### src/rtl/dfd_cla_xtrigger_in.sv
// dfd_cla_xtrigger_in
// Receive side of the CLA cross-trigger network. Each channel synchronises
// its asynchronous trigger level, detects rising edges, discards edges that
// are this CLA's own trigger coming back (self_filter tokens), and emits
// one-cycle xtrigger_event pulses. Per-channel saturating counters and a
// sticky filter-miss flag are kept for debug readback.
//
// Optional build macro: DFD_CLA_XTRIG_GLITCH_FILTER_EN
//   When defined, the synchronised level must stay high for MIN_HIGH
//   consecutive cycles before it counts as high. Shorter pulses vanish.
//   When undefined, edge detection runs directly on the synchronised level.
//
// After reset a short settle period suppresses edges while the synchroniser
// (and qualifier) refill, so a level that is already high at reset release
// is absorbed into the edge history instead of firing an event.

module dfd_cla_xtrigger_in #(
  parameter int XTRIGGER_WIDTH = 2,
  parameter int SYNC_STAGES    = 2,
  parameter int CNT_WIDTH      = 16,
  parameter int MIN_HIGH       = 3
) (
  input  logic                                clock,
  input  logic                                reset,
  input  logic                                enable_eap,
  input  logic [3:0]                          filter_window,
  input  logic [XTRIGGER_WIDTH-1:0]           cnt_clear,
  input  logic [XTRIGGER_WIDTH-1:0]           xtrigger_in,
  input  logic [XTRIGGER_WIDTH-1:0]           self_filter,
  output logic [XTRIGGER_WIDTH-1:0]           xtrigger_event,
  output logic [XTRIGGER_WIDTH*CNT_WIDTH-1:0] event_count,
  output logic [XTRIGGER_WIDTH*CNT_WIDTH-1:0] filtered_count,
  output logic [XTRIGGER_WIDTH-1:0]           filter_miss
);

  typedef enum logic {
    TOK_IDLE  = 1'b0,
    TOK_ARMED = 1'b1
  } tok_state_e;

`ifdef DFD_CLA_XTRIG_GLITCH_FILTER_EN
  // Last post-reset cycle in which a stale qualified level could still rise.
  localparam int SETTLE_CYCLES = SYNC_STAGES + MIN_HIGH - 1;
`else
  // Last post-reset cycle in which the refilling synchroniser could rise.
  localparam int SETTLE_CYCLES = SYNC_STAGES;
`endif
  // Settle counter is sized to cover either build.
  localparam int SETTLE_MAX = SYNC_STAGES + MIN_HIGH + 1;
  localparam int SETTLE_W   = $clog2(SETTLE_MAX + 1);

  // Saturating increment: counters stick at all-ones instead of wrapping.
  function automatic logic [CNT_WIDTH-1:0] sat_inc(input logic [CNT_WIDTH-1:0] v);
    if (&v) begin
      return v;
    end else begin
      return v + CNT_WIDTH'(1);
    end
  endfunction

  logic [SETTLE_W-1:0] settle_q;
  logic [SETTLE_W-1:0] settle_d;
  logic                settled_s;

  assign settled_s = (settle_q > SETTLE_W'(SETTLE_CYCLES));

  // Post-reset settle counter: advance until the synchroniser has refilled.
  always_comb begin
    settle_d = settle_q;
    if (!settled_s) begin
      settle_d = settle_q + SETTLE_W'(1);
    end else begin
      settle_d = settle_q;
    end
  end

  // Settle counter register.
  always_ff @(posedge clock) begin
    if (reset) begin
      settle_q <= '0;
    end else begin
      settle_q <= settle_d;
    end
  end

  for (genvar gi = 0; gi < XTRIGGER_WIDTH; gi++) begin : g_ch
    logic [SYNC_STAGES-1:0] sync_q;
    logic [SYNC_STAGES-1:0] sync_d;
    logic                   level_s;
    logic                   prev_q;
    logic                   edge_s;
    tok_state_e             tok_q;
    tok_state_e             tok_d;
    logic [3:0]             win_q;
    logic [3:0]             win_d;
    logic                   drop_s;
    logic                   accept_s;
    logic                   miss_set_s;
    logic                   event_q;
    logic                   event_d;
    logic [CNT_WIDTH-1:0]   ev_cnt_q;
    logic [CNT_WIDTH-1:0]   ev_cnt_d;
    logic [CNT_WIDTH-1:0]   fl_cnt_q;
    logic [CNT_WIDTH-1:0]   fl_cnt_d;
    logic                   miss_q;
    logic                   miss_d;

    assign sync_d = {sync_q[SYNC_STAGES-2:0], xtrigger_in[gi]};

`ifdef DFD_CLA_XTRIG_GLITCH_FILTER_EN
    logic [3:0] qual_q;
    logic [3:0] qual_d;

    // Qualifier: count consecutive high synced cycles; level counts as high
    // once MIN_HIGH consecutive highs (including this one) have been seen.
    always_comb begin
      qual_d  = qual_q;
      level_s = 1'b0;
      if (sync_q[SYNC_STAGES-1]) begin
        if (&qual_q) begin
          qual_d = qual_q;
        end else begin
          qual_d = qual_q + 4'd1;
        end
        level_s = (qual_q >= 4'(MIN_HIGH - 1));
      end else begin
        qual_d  = 4'd0;
        level_s = 1'b0;
      end
    end

    // Qualifier counter register.
    always_ff @(posedge clock) begin
      if (reset) begin
        qual_q <= 4'd0;
      end else begin
        qual_q <= qual_d;
      end
    end
`else
    assign level_s = sync_q[SYNC_STAGES-1];
`endif

    // Edges are ignored while the post-reset settle period is running.
    assign edge_s = level_s & ~prev_q & settled_s;

    // Token FSM: decide whether this cycle's edge is our own (drop) or real.
    always_comb begin
      tok_d      = tok_q;
      win_d      = win_q;
      drop_s     = 1'b0;
      accept_s   = 1'b0;
      miss_set_s = 1'b0;
      case (tok_q)
        TOK_IDLE: begin
          if (edge_s && self_filter[gi]) begin
            drop_s = 1'b1;
            tok_d  = TOK_IDLE;
          end else if (self_filter[gi]) begin
            tok_d = TOK_ARMED;
            win_d = filter_window;
          end else if (edge_s) begin
            accept_s = 1'b1;
          end else begin
            tok_d = TOK_IDLE;
          end
        end
        TOK_ARMED: begin
          if (edge_s) begin
            drop_s = 1'b1;
            tok_d  = TOK_IDLE;
          end else if (self_filter[gi]) begin
            win_d = filter_window;
          end else if (win_q == 4'd0) begin
            miss_set_s = 1'b1;
            tok_d      = TOK_IDLE;
          end else begin
            win_d = win_q - 4'd1;
          end
        end
        default: begin
          tok_d = TOK_IDLE;
          win_d = 4'd0;
        end
      endcase
    end

    // Counters, sticky miss and event pulse; clear wins over increment.
    always_comb begin
      ev_cnt_d = ev_cnt_q;
      fl_cnt_d = fl_cnt_q;
      miss_d   = miss_q;
      event_d  = accept_s & enable_eap;
      if (cnt_clear[gi]) begin
        ev_cnt_d = '0;
        fl_cnt_d = '0;
        miss_d   = 1'b0;
      end else begin
        if (accept_s && enable_eap) begin
          ev_cnt_d = sat_inc(ev_cnt_q);
        end else begin
          ev_cnt_d = ev_cnt_q;
        end
        if (drop_s && enable_eap) begin
          fl_cnt_d = sat_inc(fl_cnt_q);
        end else begin
          fl_cnt_d = fl_cnt_q;
        end
        miss_d = miss_q | miss_set_s;
      end
    end

    // Channel state registers.
    always_ff @(posedge clock) begin
      if (reset) begin
        sync_q   <= '0;
        prev_q   <= 1'b0;
        tok_q    <= TOK_IDLE;
        win_q    <= 4'd0;
        event_q  <= 1'b0;
        ev_cnt_q <= '0;
        fl_cnt_q <= '0;
        miss_q   <= 1'b0;
      end else begin
        sync_q   <= sync_d;
        prev_q   <= level_s;
        tok_q    <= tok_d;
        win_q    <= win_d;
        event_q  <= event_d;
        ev_cnt_q <= ev_cnt_d;
        fl_cnt_q <= fl_cnt_d;
        miss_q   <= miss_d;
      end
    end

    assign xtrigger_event[gi]                           = event_q;
    assign event_count[gi*CNT_WIDTH +: CNT_WIDTH]       = ev_cnt_q;
    assign filtered_count[gi*CNT_WIDTH +: CNT_WIDTH]    = fl_cnt_q;
    assign filter_miss[gi]                              = miss_q;
  end

endmodule
### config.mk
export PLATFORM = ihp-sg13g2
export DESIGN_NAME = dfd_cla_xtrigger_in
export DESIGN_NICKNAME = d
export VERILOG_FILES = /design/src/rtl/dfd_cla_xtrigger_in.sv
export SDC_FILE = /design/constraint.sdc
export NUM_CORES = 1
export LEC_CHECK = 0
export ABC_AREA = 1
export BUFFER_PORTS_ARGS = -buffer_cell sg13g2_buf_1
export CAP_MARGIN = 20
export CORE_ASPECT_RATIO = 1.25
export CORE_MARGIN = 22
export CORE_UTILIZATION = 40
export CTS_BUF_LIST = sg13g2_buf_4
export DETAILED_ROUTE_END_ITERATION = 7
export RECOVER_POWER = 100
export SLEW_MARGIN = 5
export SYNTH_ARGS = -nofsm -noshare
export SYNTH_HDL_FRONTEND = slang
export SYNTH_SLANG_ARGS = --single-unit
export TNS_END_PERCENT = 20
### constraint.sdc
create_clock -name clock -period 1.8 [get_ports clock]
set_input_delay 0.36 -clock clock [delete_from_list [all_inputs] [get_ports clock]]
set_output_delay 0.36 -clock clock [all_outputs]
set_load 0.01 [all_outputs]
==> results by group, run 1 <==
Finish
  – Syn-to-layout area delta: 19.6%
  – Proportion of layout cells with a drive suffix above 1: 0.0783
  – Fill cells: 1209
  – Final nets: ~750
  – Antenna cells: 0
  – Final core occ: 0.492
  – Commonest non-fill, non-tap cells in the layout: 112 x buf_1, 87 x tiehi, 84 x dfrbpq_1
  – Commonest non-fill, non-tap cell in the layout: buf_1

Yosys
  – Xor and xnor area share after synthesis: 0.0180
  – Syn avg cell area: 15.1 µm²
  – Multiplexer area fraction after synthesis: 0
  – Cells after Synth: 533
  – Compound-Gate Fraction of Synth Area: 0.102
  – Cell Area, Synth: about 8000 µm²
  – Simple-gate share of the synthesized area: 0.276
  – Synth cell types: 30
  – Seq cells post-synth: 87
  – Largest family of logic cells by synthesized area: simple AND/OR/NAND/NOR gates
  – Syn. warnings: 1
  – Sequential area share after synthesis: 0.528

Detailed routing
  – Routed wire length: 14700 µm
  – Antenna viol nets, final: 0
  – Iter 0 DRT Violations: 112
  – Drt first pass iters: 4
  – Drt via density: 5.06
  – Wire length per cell: 19.8 µm
  – Via Count: roughly 3800
  – # DRC: 0

Critical path
  – CP Class: flop to flop
  – Max FO, Critical Path: 7
  – Reg2reg setup slack: 0.11 ns
  – Critical Path Source Type: flop
  – R2R Path End: g_ch[1].ev_cnt_q[0]$_SDFFE_PP0P_
  – FF-to-FF Start: g_ch[1].ev_cnt_q[0]$_SDFFE_PP0P_
  – Worst setup EP type: flop
  – R2R depth: 12
  – Crit path DAT: 1.86 ns
  – Required @ worst endpoint: between 1.5 and 2 ns

Global route
  – GR Overflow Total: 0
  – Number of global-route vias before repair: about 3800
  – Total track usage: 0.0582
  – Largest net degree at the start of global routing: 17
  – First-pass GRT wire length: 23300 µm
  – Initial antenna violation count: 0

Placement
  – HPWL after DPL: 11600 µm
  – IO buf count: 80
  – Placer congestion estimate: 0.513
  – Pre-CTS setup slack: roughly 0.11 ns

Timing
  – Worst Skew: 0.00560 ns
  – Max frequency: between 500 and 600 MHz
  – RSZ-0062 raised after global routing: yes
  – Fin crit share: 0.940
  – Min cycle time layout: 1.69 ns
  – Fin. Hold Viols: 0
  – Max Slew Vio Count: 0
  – Setup violations, final: 0
  – Max-fanout violation count: 1
  – Setup WS post-layout: 0.108 ns
  – Worst slew margin: 0.889
  – Setup_tns: 0 ns
  – Worst-Margin Slew: 0.279 ns

Floorplan
  – Die footprint: about 35000 µm²
  – Row Count: 41
  – I/O Pins: roughly 80
  – Starting density of the core: 0.411
  – Core box area: 19600 µm²
  – N_taps: 0
  – Die W: 171 µm
  – Die height: 203 µm

Clocking
  – Worst-skew pair later-pin latency: 0.29 ns
  – Clock transition at path regs: 0.05 ns
  – Clk root buf: buf_4
  – Htree depth: 4
  – CTS sink count: 87
  – Total CTS buffers: 17
  – Clock Path Buffers: 2
  – CTS tree: done

Pwr
  – Static leakage power: approximately 0.64 µW
  – Maximum VDD drop: roughly 0.007 V
  – Pwr dens: between 300 and 400 nW/µm²

Worst hold path
  – HP Class: primary input to flop
  – Hold Path End: g_ch[1].sync_q[0]$_SDFF_PP0_
  – Hold Startpoint: xtrigger_in[1]
  – Worst Hold Depth: 2

Job
  – Max Cap Violations: 0

Outcome
  – Failing checks: fanout limit
  – Status: complete, but fails checks
==> final cells by class <==
type / instances / area (µm²) / share of cell area
timing repair buffer: 114 / 831 / 0.0861
sequential: 87 / 4270 / 0.442
inverter: 75 / 425 / 0.0440
multi-input combinational: 352 / 3200 / 0.332
tie: 87 / 631 / 0.0654
clock inverter: 9 / 49.0 / 0.00508
clock buffer: 17 / 247 / 0.0256
==> stage by stage <==
| step | hold slack, ns | power, µW | cell area (µm²) | cells |
|---|---|---|---|---|
| final | 0.211 | 3610 | 9650 | 741 |
| after global routing | 0.170 | 3730 | 9650 | 741 |
| after CTS | 0.189 | 3640 | 9550 | 729 |
| after detailed placement | 0.252 | 2850 | 9250 | 703 |
| after global placement | 0.248 | 2840 | 9250 | 703 |
| after floorplan | 0.246 | 2810 | 8700 | 619 |
==> where the power goes <==
group	switching [µW]	internal, µW	total [µW]
clock network	433	360	793
logic	101	45.7	147
registers	13.5	2650	2670
==> per-layer routing <==
metal | track usage | wire length (µm) | vias up
Metal5 | 0 | 0 | -
Metal3 | 0.0892 | 6180 | 35
Metal1 | - | - | 2110
Metal4 | 0 | 147 | 0
Metal2 | 0.150 | 8340 | 1608
==> sequential cells by signal, indices dropped and copies added (netlist names) <==
signal / cells
g_ch.ev_cnt_q: 32
g_ch.fl_cnt_q: 32
g_ch.win_q: 8
g_ch.sync_q: 4
settle_q: 3
g_ch.event_q: 2
g_ch.miss_q: 2
g_ch.prev_q: 2
g_ch.tok_q: 2
==> cells in the mapped netlist <==
cell type,instances,share of area
nor4_2,1,0.0027
nand4_1,6,0.0081
nor2b_2,1,0.0016
nand2b_1,5,0.0056
inv_8,1,0.0022
nand2_2,12,0.016
a21oi_2,7,0.013
buf_4,5,0.0090
nor2_1,66,0.059
nor3_1,29,0.033
a221oi_1,2,0.0036
and3_1,4,0.0063
nand3b_1,1,0.0016
dfrbpq_1,87,0.53
buf_2,1,0.0011
nor3_2,9,0.018
and2_1,9,0.010
inv_1,73,0.049
nor2b_1,13,0.015
a21o_1,1,0.0016
xnor2_1,10,0.018
inv_2,1,0.00090
tiehi,1,0.00090
a21oi_1,54,0.061
buf_8,1,0.0029
o21ai_1,21,0.024
nor2_2,2,0.0027
nand3_1,32,0.036
nand2_1,67,0.060
buf_1,11,0.0099
==> worst max-delay path: stages, from the launching register on <==
cell	delay, ns
dfrbpq_2	0.20
nand2_2	0.07
nor3_2	0.15
nand4_1	0.19
nor3_2	0.14
nand3_1	0.17
nor3_2	0.15
nand3_1	0.13
buf_2	0.13
buf_2	0.10
nand2_1	0.04
nand2_1	0.05
a21oi_1	0.07
==> logic make-up after synthesis <==
group,Yosys count
simple gates,257
buf+inv,93
flops,87
compound gates,85
xor+xnor,10
other cells,1
==> worst max path at each step <==
stage	from	endpoint	slack, ns	cells past startpoint
floorplan	g_ch[0].ev_cnt_q[2]$_SDFFE_PP0P_	g_ch[0].ev_cnt_q[7]$_SDFFE_PP0P_	0.28	12
global placement	g_ch[1].ev_cnt_q[1]$_SDFFE_PP0P_	g_ch[1].ev_cnt_q[0]$_SDFFE_PP0P_	0.22	12
detailed placement	g_ch[1].ev_cnt_q[1]$_SDFFE_PP0P_	g_ch[1].ev_cnt_q[0]$_SDFFE_PP0P_	0.11	12
CTS	g_ch[1].ev_cnt_q[1]$_SDFFE_PP0P_	g_ch[1].ev_cnt_q[0]$_SDFFE_PP0P_	0.1	12
global route	g_ch[1].ev_cnt_q[0]$_SDFFE_PP0P_	g_ch[1].ev_cnt_q[0]$_SDFFE_PP0P_	-0.03	12
finish	g_ch[1].ev_cnt_q[0]$_SDFFE_PP0P_	g_ch[1].ev_cnt_q[0]$_SDFFE_PP0P_	0.11	12
==> repair_timing <==
| action | in CTS | in global routing |
|---|---|---|
| setup buffers | 0 | 12 |
| hold endpoints to repair | 0 | 0 |
| hold buffers | 0 | 0 |
| setup endpoints to repair | 0 | 10 |
| gates resized for setup | 0 | 6 |
(Power assumes the default switching activity.)
==> run 2, diff against run 1 <==
clock period = 1.7 ns   (was 1.8 ns; I/O delays follow)
==> run 2 against run 1 <==
Clock power grew 7.6%. Clock-buffer cell count unchanged. The flow still finishes with violations (fanout limit). Clock skew rose by 0.0025 ns. Non-clock buffer count up 2.
==> results by group, run 2 (synthesized netlist as in run 1, its figures left out) <==
Outcome
  – Status: complete, but fails checks (unchanged)
  – Failing checks: fanout limit (unchanged)

Floorplan
  – N_taps: 0 (unchanged)
  – Die footprint: 34700 µm² (unchanged)
  – Starting density of the core: 0.411 (unchanged)
  – Die W: 171 µm (unchanged)
  – Core box area: 19600 µm² (unchanged)
  – Die height: 203 µm (unchanged)
  – I/O Pins: 81 (unchanged)
  – Row Count: 41 (unchanged)

Finish
  – Commonest non-fill, non-tap cells in the layout: 112 x buf_1, 87 x tiehi, 84 x dfrbpq_1 (unchanged)
  – Largest regs: g_ch.ev_cnt_q: 32 flops, g_ch.fl_cnt_q: 32 flops, g_ch.win_q: 8 flops (unchanged)
  – Fill cells: 1175 (was 1209)
  – Post-Layout Cell Count: 743 (was 741)
  – Syn-to-layout area delta: 20.0% (was 19.6%)
  – Antenna cells: 0 (unchanged)
  – Commonest non-fill, non-tap cell in the layout: buf_1 (unchanged)
  – Fin area: 9690 µm² (was 9650 µm²)
  – Final nets: 749 (was 747)
  – Proportion of layout cells with a drive suffix above 1: 0.0808 (was 0.0783)

Critical path
  – Max FO, Critical Path: 8 (was 7)
  – Required @ worst endpoint: 1.86 ns (was 1.97 ns)
  – Crit path DAT: 1.83 ns (was 1.86 ns)
  – FF-to-FF Start: g_ch[1].ev_cnt_q[0]$_SDFFE_PP0P_ (unchanged)
  – R2R Path End: g_ch[1].ev_cnt_q[10]$_SDFFE_PP0P_ (was g_ch[1].ev_cnt_q[0]$_SDFFE_PP0P_)
  – CP endpoint: g_ch[1].ev_cnt_q[10]$_SDFFE_PP0P_ (was g_ch[1].ev_cnt_q[0]$_SDFFE_PP0P_)
  – CP Class: flop to flop (unchanged)
  – Setup crit start: g_ch[1].ev_cnt_q[0]$_SDFFE_PP0P_ (unchanged)
  – Critical Path Source Type: flop (unchanged)
  – R2R depth: 11 (was 12)
  – Reg2reg setup slack: 0.04 ns (was 0.11 ns)
  – Worst setup EP type: flop (unchanged)

Pwr
  – Switching power: 593 µW (was 548 µW)
  – Cell-internal power: 3240 µW (was 3060 µW)
  – Switching Share: 0.155 (was 0.152)
  – Maximum VDD drop: 0.00636 V (was 0.00720 V)
  – Sequential share of power: 0.737 (was 0.739)
  – Static leakage power: 0.647 µW (was 0.641 µW)
  – Clk pwr share: 0.223 (was 0.220)
  – Combinational share of power: 0.040 (was 0.041)
  – Power Total: 3830 µW (was 3610 µW)
  – Pwr dens: 395 nW/µm² (was 374 nW/µm²)

Global route
  – GR Overflow Total: 0 (unchanged)
  – Initial antenna violation count: 0 (unchanged)
  – Largest net degree at the start of global routing: 17 (unchanged)
  – Total track usage: 0.0577 (was 0.0582)
  – First-pass GRT wire length: 23400 µm (was 23300 µm)
  – Number of global-route vias before repair: 3783 (was 3750)

Worst hold path
  – HP Class: primary input to flop (unchanged)

Placement
  – Placer congestion estimate: 0.513 (unchanged)
  – DP Area: 9300 µm² (was 9250 µm²)
  – IO buf count: 80 (unchanged)
  – Pre-CTS setup slack: 0.0639 ns (was 0.106 ns)
  – Dpl cells: 708 (was 703)
  – HPWL after DPL: 11500 µm (was 11600 µm)

Timing
  – RSZ-0062 raised after global routing: yes (unchanged)
  – Max-fanout violation count: 1 (unchanged)
  – Setup violations, final: 0 (unchanged)
  – Fin. Hold Viols: 0 (unchanged)
  – Max frequency: 601 MHz (was 591 MHz)
  – Worst slew margin: 0.878 (was 0.889)
  – Min cycle time layout: 1.66 ns (was 1.69 ns)
  – WHS: 0.197 ns (was 0.211 ns)
  – Worst Skew: 0.00814 ns (was 0.00560 ns)
  – Max Slew Vio Count: 0 (unchanged)
  – Fin crit share: 0.979 (was 0.940)
  – Worst-Margin Slew: 0.305 ns (was 0.279 ns)
  – Setup WS post-layout: 0.0352 ns (was 0.108 ns)

Detailed routing
  – Wire length per cell: 19.6 µm (was 19.8 µm)
  – Drt via density: 5.10 (was 5.06)
  – Antenna viol nets, final: 0 (unchanged)
  – DR WL Metal3: 6260 µm (was 6180 µm)
  – Iter 0 DRT Violations: 139 (was 112)
  – DRT Metal2 WL: 8080 µm (was 8340 µm)
  – Metal4 wire length: 249 µm (was 147 µm)
  – Via Count: 3787 (was 3753)
  – # DRC: 0 (unchanged)
  – Drt first pass iters: 4 (unchanged)
  – Routed wire length: 14600 µm (was 14700 µm)

Clocking
  – Worst-skew pair later-pin latency: 0.29 ns (about the same)
  – Clock Path Buffers: 2 (unchanged)
  – Clk root buf: buf_4 (unchanged)
  – CTS sink count: 87 (unchanged)
  – Clock transition at path regs: 0.05 ns (about the same)
  – Htree depth: 4 (unchanged)
  – CTS tree: done (unchanged)
  – Total CTS buffers: 17 (unchanged)

Job
  – Max Cap Violations: 0 (unchanged)
[run 2: changes by cell type in the layout (fill, tap and decap cells not counted), sizes merged]
| cell | before | now |
|---|---|---|
| buf | 131 | 133 |
[run 2: through the flow]
step / utilization / TNS [ns]
after detailed placement: 0.473 / 0
after floorplan: - / 0
after CTS: 0.488 / 0
after global placement: 0.473 / 0
after global routing: 0.493 / -1.45
final: 0.493 / 0
[run 2: what timing repair did]
item                                    CTS  global route
setup buffers                             0             9
resized for setup                         0             9
endpoints found under the setup margin    0            21
hold buffers                              0             0
[run 2: how the worst min path moves through the flow]
stage,startpoint,endpoint,slack (ns),depth (start not counted)
floorplan,g_ch[0].sync_q[0]$_SDFF_PP0_,g_ch[0].sync_q[1]$_SDFF_PP0_,0.25,1
global placement,g_ch[1].sync_q[0]$_SDFF_PP0_,g_ch[1].sync_q[1]$_SDFF_PP0_,0.25,1
detailed placement,g_ch[1].sync_q[0]$_SDFF_PP0_,g_ch[1].sync_q[1]$_SDFF_PP0_,0.25,1
CTS,xtrigger_in[1],g_ch[1].sync_q[0]$_SDFF_PP0_,0.18,2
global route,xtrigger_in[1],g_ch[1].sync_q[0]$_SDFF_PP0_,0.17,2
finish,xtrigger_in[1],g_ch[1].sync_q[0]$_SDFF_PP0_,0.20,2
[run 2: cell type report]
type	count	area (µm²)	share of cell area
Inverter	75	421	0.0435
Sequential cell	87	4270	0.441
Multi-Input combinational cell	352	3210	0.331
Clock buffer	17	247	0.0255
Clock inverter	9	49.0	0.00506
Timing Repair Buffer	116	860	0.0888
Tie cell	87	631	0.0652
[run 2: power by group through the flow]
stage          combinational, µW  sequential, µW  clock [µW]
2_1_floorplan                118            2860           0
3_3_place_gp                 149            2860           0
3_5_place_dp                 153            2860           0
4_1_cts                      154            2820         886
5_1_grt                      181            2820         964
6_report                     155            2820         853
[run 2: critical path, stage by stage, from the launching register on]
cell and delay, ns:
dfrbpq_2 0.20, nand2_2 0.08, nor3_2 0.15, nand4_1 0.19, nor3_2 0.15, nand3_1 0.14
nor3_2 0.14, nand3_1 0.14, buf_4 0.12, nand2_2 0.08, nand2_1 0.07, a21oi_1 0.08
[run 2: routing by layer]
| layer | vias up | global-route usage | part of all wire |
|---|---|---|---|
| Metal5 | - | 0 | 0.00014 |
| Metal4 | 2 | 0 | 0.017 |
| Metal3 | 59 | 0.0896 | 0.43 |
| Metal2 | 1620 | 0.147 | 0.55 |
| Metal1 | 2106 | - | - |
==> run 3, diff against run 2 <==
CORE_ASPECT_RATIO = 0.7   (was 1.25)
==> run 3 against run 2 <==
The flow finishes with violations (fanout limit, setup timing). Power hardly changed. Non-clock buffer count grew 16. Clock skew is 0.0021 ns lower. Clock-buffer cell count unchanged.
==> results by group, run 3 (synthesized netlist as in run 1, its figures left out) <==
Outcome
  – Status: complete, but fails checks (unchanged)
  – Failing checks: fanout limit, setup timing (was fanout limit)

Global route
  – Largest net degree at the start of global routing: 17 (unchanged)
  – GR Overflow Total: 0 (unchanged)
  – Initial antenna violation count: 0 (unchanged)
  – First-pass GRT wire length: 24500 µm (was 23400 µm)
  – Number of global-route vias before repair: 3981 (was 3783)
  – Total track usage: 0.0610 (was 0.0577)

Clocking
  – Clock Path Buffers: 2 (unchanged)
  – Clk root buf: buf_4 (unchanged)
  – Htree depth: 4 (unchanged)
  – Worst-skew pair later-pin latency: 0.29 ns (about the same)
  – CTS sink count: 87 (unchanged)
  – Total CTS buffers: 17 (unchanged)
  – Clock transition at path regs: 0.05 ns (about the same)
  – CTS tree: done (unchanged)

Critical path
  – Worst setup EP type: flop (unchanged)
  – FF-to-FF Start: g_ch[1].ev_cnt_q[0]$_SDFFE_PP0P_ (unchanged)
  – Most used cell, CP: buf_1 (was nor3_2)
  – Worst path cell trace: nand2_2, nor3_2, nand4_1, buf_1, buf_1, buf_1, buf_1, buf_1, buf_1, buf_1, buf_1, buf_1, buf_1, buf_1, nor2_2, nand3_1, nand2_1, nor2b_1 (was nand2_2, nor3_2, nand4_1, nor3_2, nand3_1, nor3_2, nand3_1, buf_4, nand2_2, nand2_1, a21oi_1)
  – Required @ worst endpoint: 1.88 ns (was 1.86 ns)
  – Crit path DAT: 2.00 ns (was 1.83 ns)
  – Slowest stage delay, CP: 0.20 ns (about the same)
  – Critical Path Source Type: flop (unchanged)
  – Reg2reg setup slack: -0.12 ns (was 0.04 ns)
  – CP Class: flop to flop (unchanged)
  – Max FO, Critical Path: 3 (was 8)
  – CP max stage cell: dfrbpq_2 (unchanged)
  – R2R depth: 18 (was 11)
  – R2R Path End: g_ch[1].ev_cnt_q[7]$_SDFFE_PP0P_ (was g_ch[1].ev_cnt_q[10]$_SDFFE_PP0P_)

Timing
  – RSZ-0062 raised after global routing: yes (unchanged)
  – Fin. Hold Viols: 0 (unchanged)
  – Max Slew Vio Count: 0 (unchanged)
  – Setup WS post-layout: -0.125 ns (was 0.0352 ns)
  – Setup violations, final: 5 (was 0)
  – Setup_tns: -0.258 ns (was 0 ns)
  – Fin crit share: 1.07 (was 0.979)
  – Worst-Margin Slew: 0.247 ns (was 0.305 ns)
  – Max frequency: 548 MHz (was 601 MHz)
  – Worst Skew: 0.00609 ns (was 0.00814 ns)
  – Max-fanout violation count: 1 (unchanged)
  – Min cycle time layout: 1.82 ns (was 1.66 ns)
  – Worst slew margin: 0.902 (was 0.878)

Detailed routing
  – Drt first pass iters: 4 (unchanged)
  – Iter 0 DRT Violations: 182 (was 139)
  – Antenna viol nets, final: 0 (unchanged)
  – Wire length per cell: 20.4 µm (was 19.6 µm)
  – Via Count: 3912 (was 3787)
  – # DRC: 0 (unchanged)
  – Routed wire length: 15500 µm (was 14600 µm)
  – Drt via density: 5.15 (was 5.10)

Finish
  – Proportion of layout cells with a drive suffix above 1: 0.0949 (was 0.0808)
  – Commonest non-fill, non-tap cell in the layout: buf_1 (unchanged)
  – Syn-to-layout area delta: 22.0% (was 20.0%)
  – Commonest non-fill, non-tap cells in the layout: 127 x buf_1, 87 x tiehi, 85 x dfrbpq_1 (was 112 x buf_1, 87 x tiehi, 84 x dfrbpq_1)
  – Final core occ: 0.496 (was 0.493)
  – Antenna cells: 0 (unchanged)
  – Final nets: 765 (was 749)
  – Post-Layout Cell Count: 759 (was 743)
  – Largest regs: g_ch.ev_cnt_q: 32 flops, g_ch.fl_cnt_q: 32 flops, g_ch.win_q: 8 flops (unchanged)

Floorplan
  – Die W: 214 µm (was 171 µm)
  – Starting density of the core: 0.407 (was 0.411)
  – Core box area: 19900 µm² (was 19600 µm²)
  – Die footprint: 34800 µm² (was 34700 µm²)
  – Row Count: 31 (was 41)
  – I/O Pins: 81 (unchanged)
  – N_taps: 0 (unchanged)
  – Die height: 163 µm (was 203 µm)

Worst hold path
  – HP Class: primary input to flop (unchanged)
  – Hold Path End: g_ch[1].sync_q[0]$_SDFF_PP0_ (unchanged)
  – Hold Startpoint: xtrigger_in[1] (unchanged)
  – Worst Hold Depth: 2 (unchanged)

Placement
  – HPWL after DPL: 12200 µm (was 11500 µm)
  – Placer congestion estimate: 0.490 (was 0.513)
  – Dpl cells: 710 (was 708)
  – IO buf count: 80 (unchanged)

Pwr
  – Pwr dens: 389 nW/µm² (was 395 nW/µm²)
  – Maximum VDD drop: 0.00685 V (was 0.00636 V)
  – Static leakage power: 0.647 µW (about the same)

Job
  – Max Cap Violations: 0 (unchanged)
run 3: cell types whose count changed in the layout (fill, tap and decap cells not counted), sizes merged:
cell,delta
buf,+16
run 3: layer usage:
metal	share of wire	wire, µm	GRT usage
Metal4	0.026	396	0.000519
Metal2	0.53	8210	0.148
Metal3	0.44	6840	0.101
Metal5	0.00019	3	0
run 3: where the power goes:
part / internal, µW / switching, µW
Clock: 381 / 467
Sequential: 2810 / 14.9
Combinational: 49.0 / 107
run 3: cell type report:
type / count / area, µm²
fillers: 1214 / 10000
flip-flops and latches: 87 / 4270
multi-input cells: 352 / 3250
tie cells: 87 / 631
clock inverters: 9 / 49.0
clock buffers: 17 / 247
repair buffers: 132 / 978
inverters: 75 / 425
run 3: worst max-delay path: cells and delay by family, from the launching register on:
kind / cells / cell delay [ns]
buf+inv: 11 / 0.73
flops: 1 / 0.20
simple gates: 7 / 0.76
run 3: how the worst max path moves through the flow:
stage	start	to	slack, ns	cells after the start
after floorplan	g_ch[0].ev_cnt_q[2]$_SDFFE_PP0P_	g_ch[0].ev_cnt_q[7]$_SDFFE_PP0P_	0.18	12
after CTS	g_ch[1].ev_cnt_q[1]$_SDFFE_PP0P_	g_ch[1].ev_cnt_q[2]$_SDFFE_PP0P_	0.002	11
after global routing	g_ch[1].ev_cnt_q[0]$_SDFFE_PP0P_	g_ch[1].ev_cnt_q[8]$_SDFFE_PP0P_	-0.29	17
final	g_ch[1].ev_cnt_q[0]$_SDFFE_PP0P_	g_ch[1].ev_cnt_q[7]$_SDFFE_PP0P_	-0.12	18
after detailed placement	g_ch[1].ev_cnt_q[1]$_SDFFE_PP0P_	g_ch[1].ev_cnt_q[2]$_SDFFE_PP0P_	-0.02	11
after global placement	settle_q[0]$_SDFFE_PP0P_	g_ch[0].fl_cnt_q[11]$_SDFFE_PP0P_	0.10	8
run 3: metrics by stage:
stage | worst slack (ns) | hold WS [ns] | power [µW] | area, µm²
floorplan | 0.178 | 0.246 | 2970 | 8700
global placement | 0.103 | 0.250 | 3010 | 9310
detailed placement | -0.0209 | 0.252 | 3010 | 9310
CTS | 0.00212 | 0.169 | 3860 | 9620
global route | -0.294 | 0.146 | 3970 | 9840
finish | -0.125 | 0.193 | 3830 | 9840
run 3: timing repair:
action,4_1_cts,5_1_grt
hold buffers,0,0
gates cloned,0,0
pin swaps,1,7
endpoints found under the setup margin,7,38
resized for setup,0,23
setup buffers,2,21
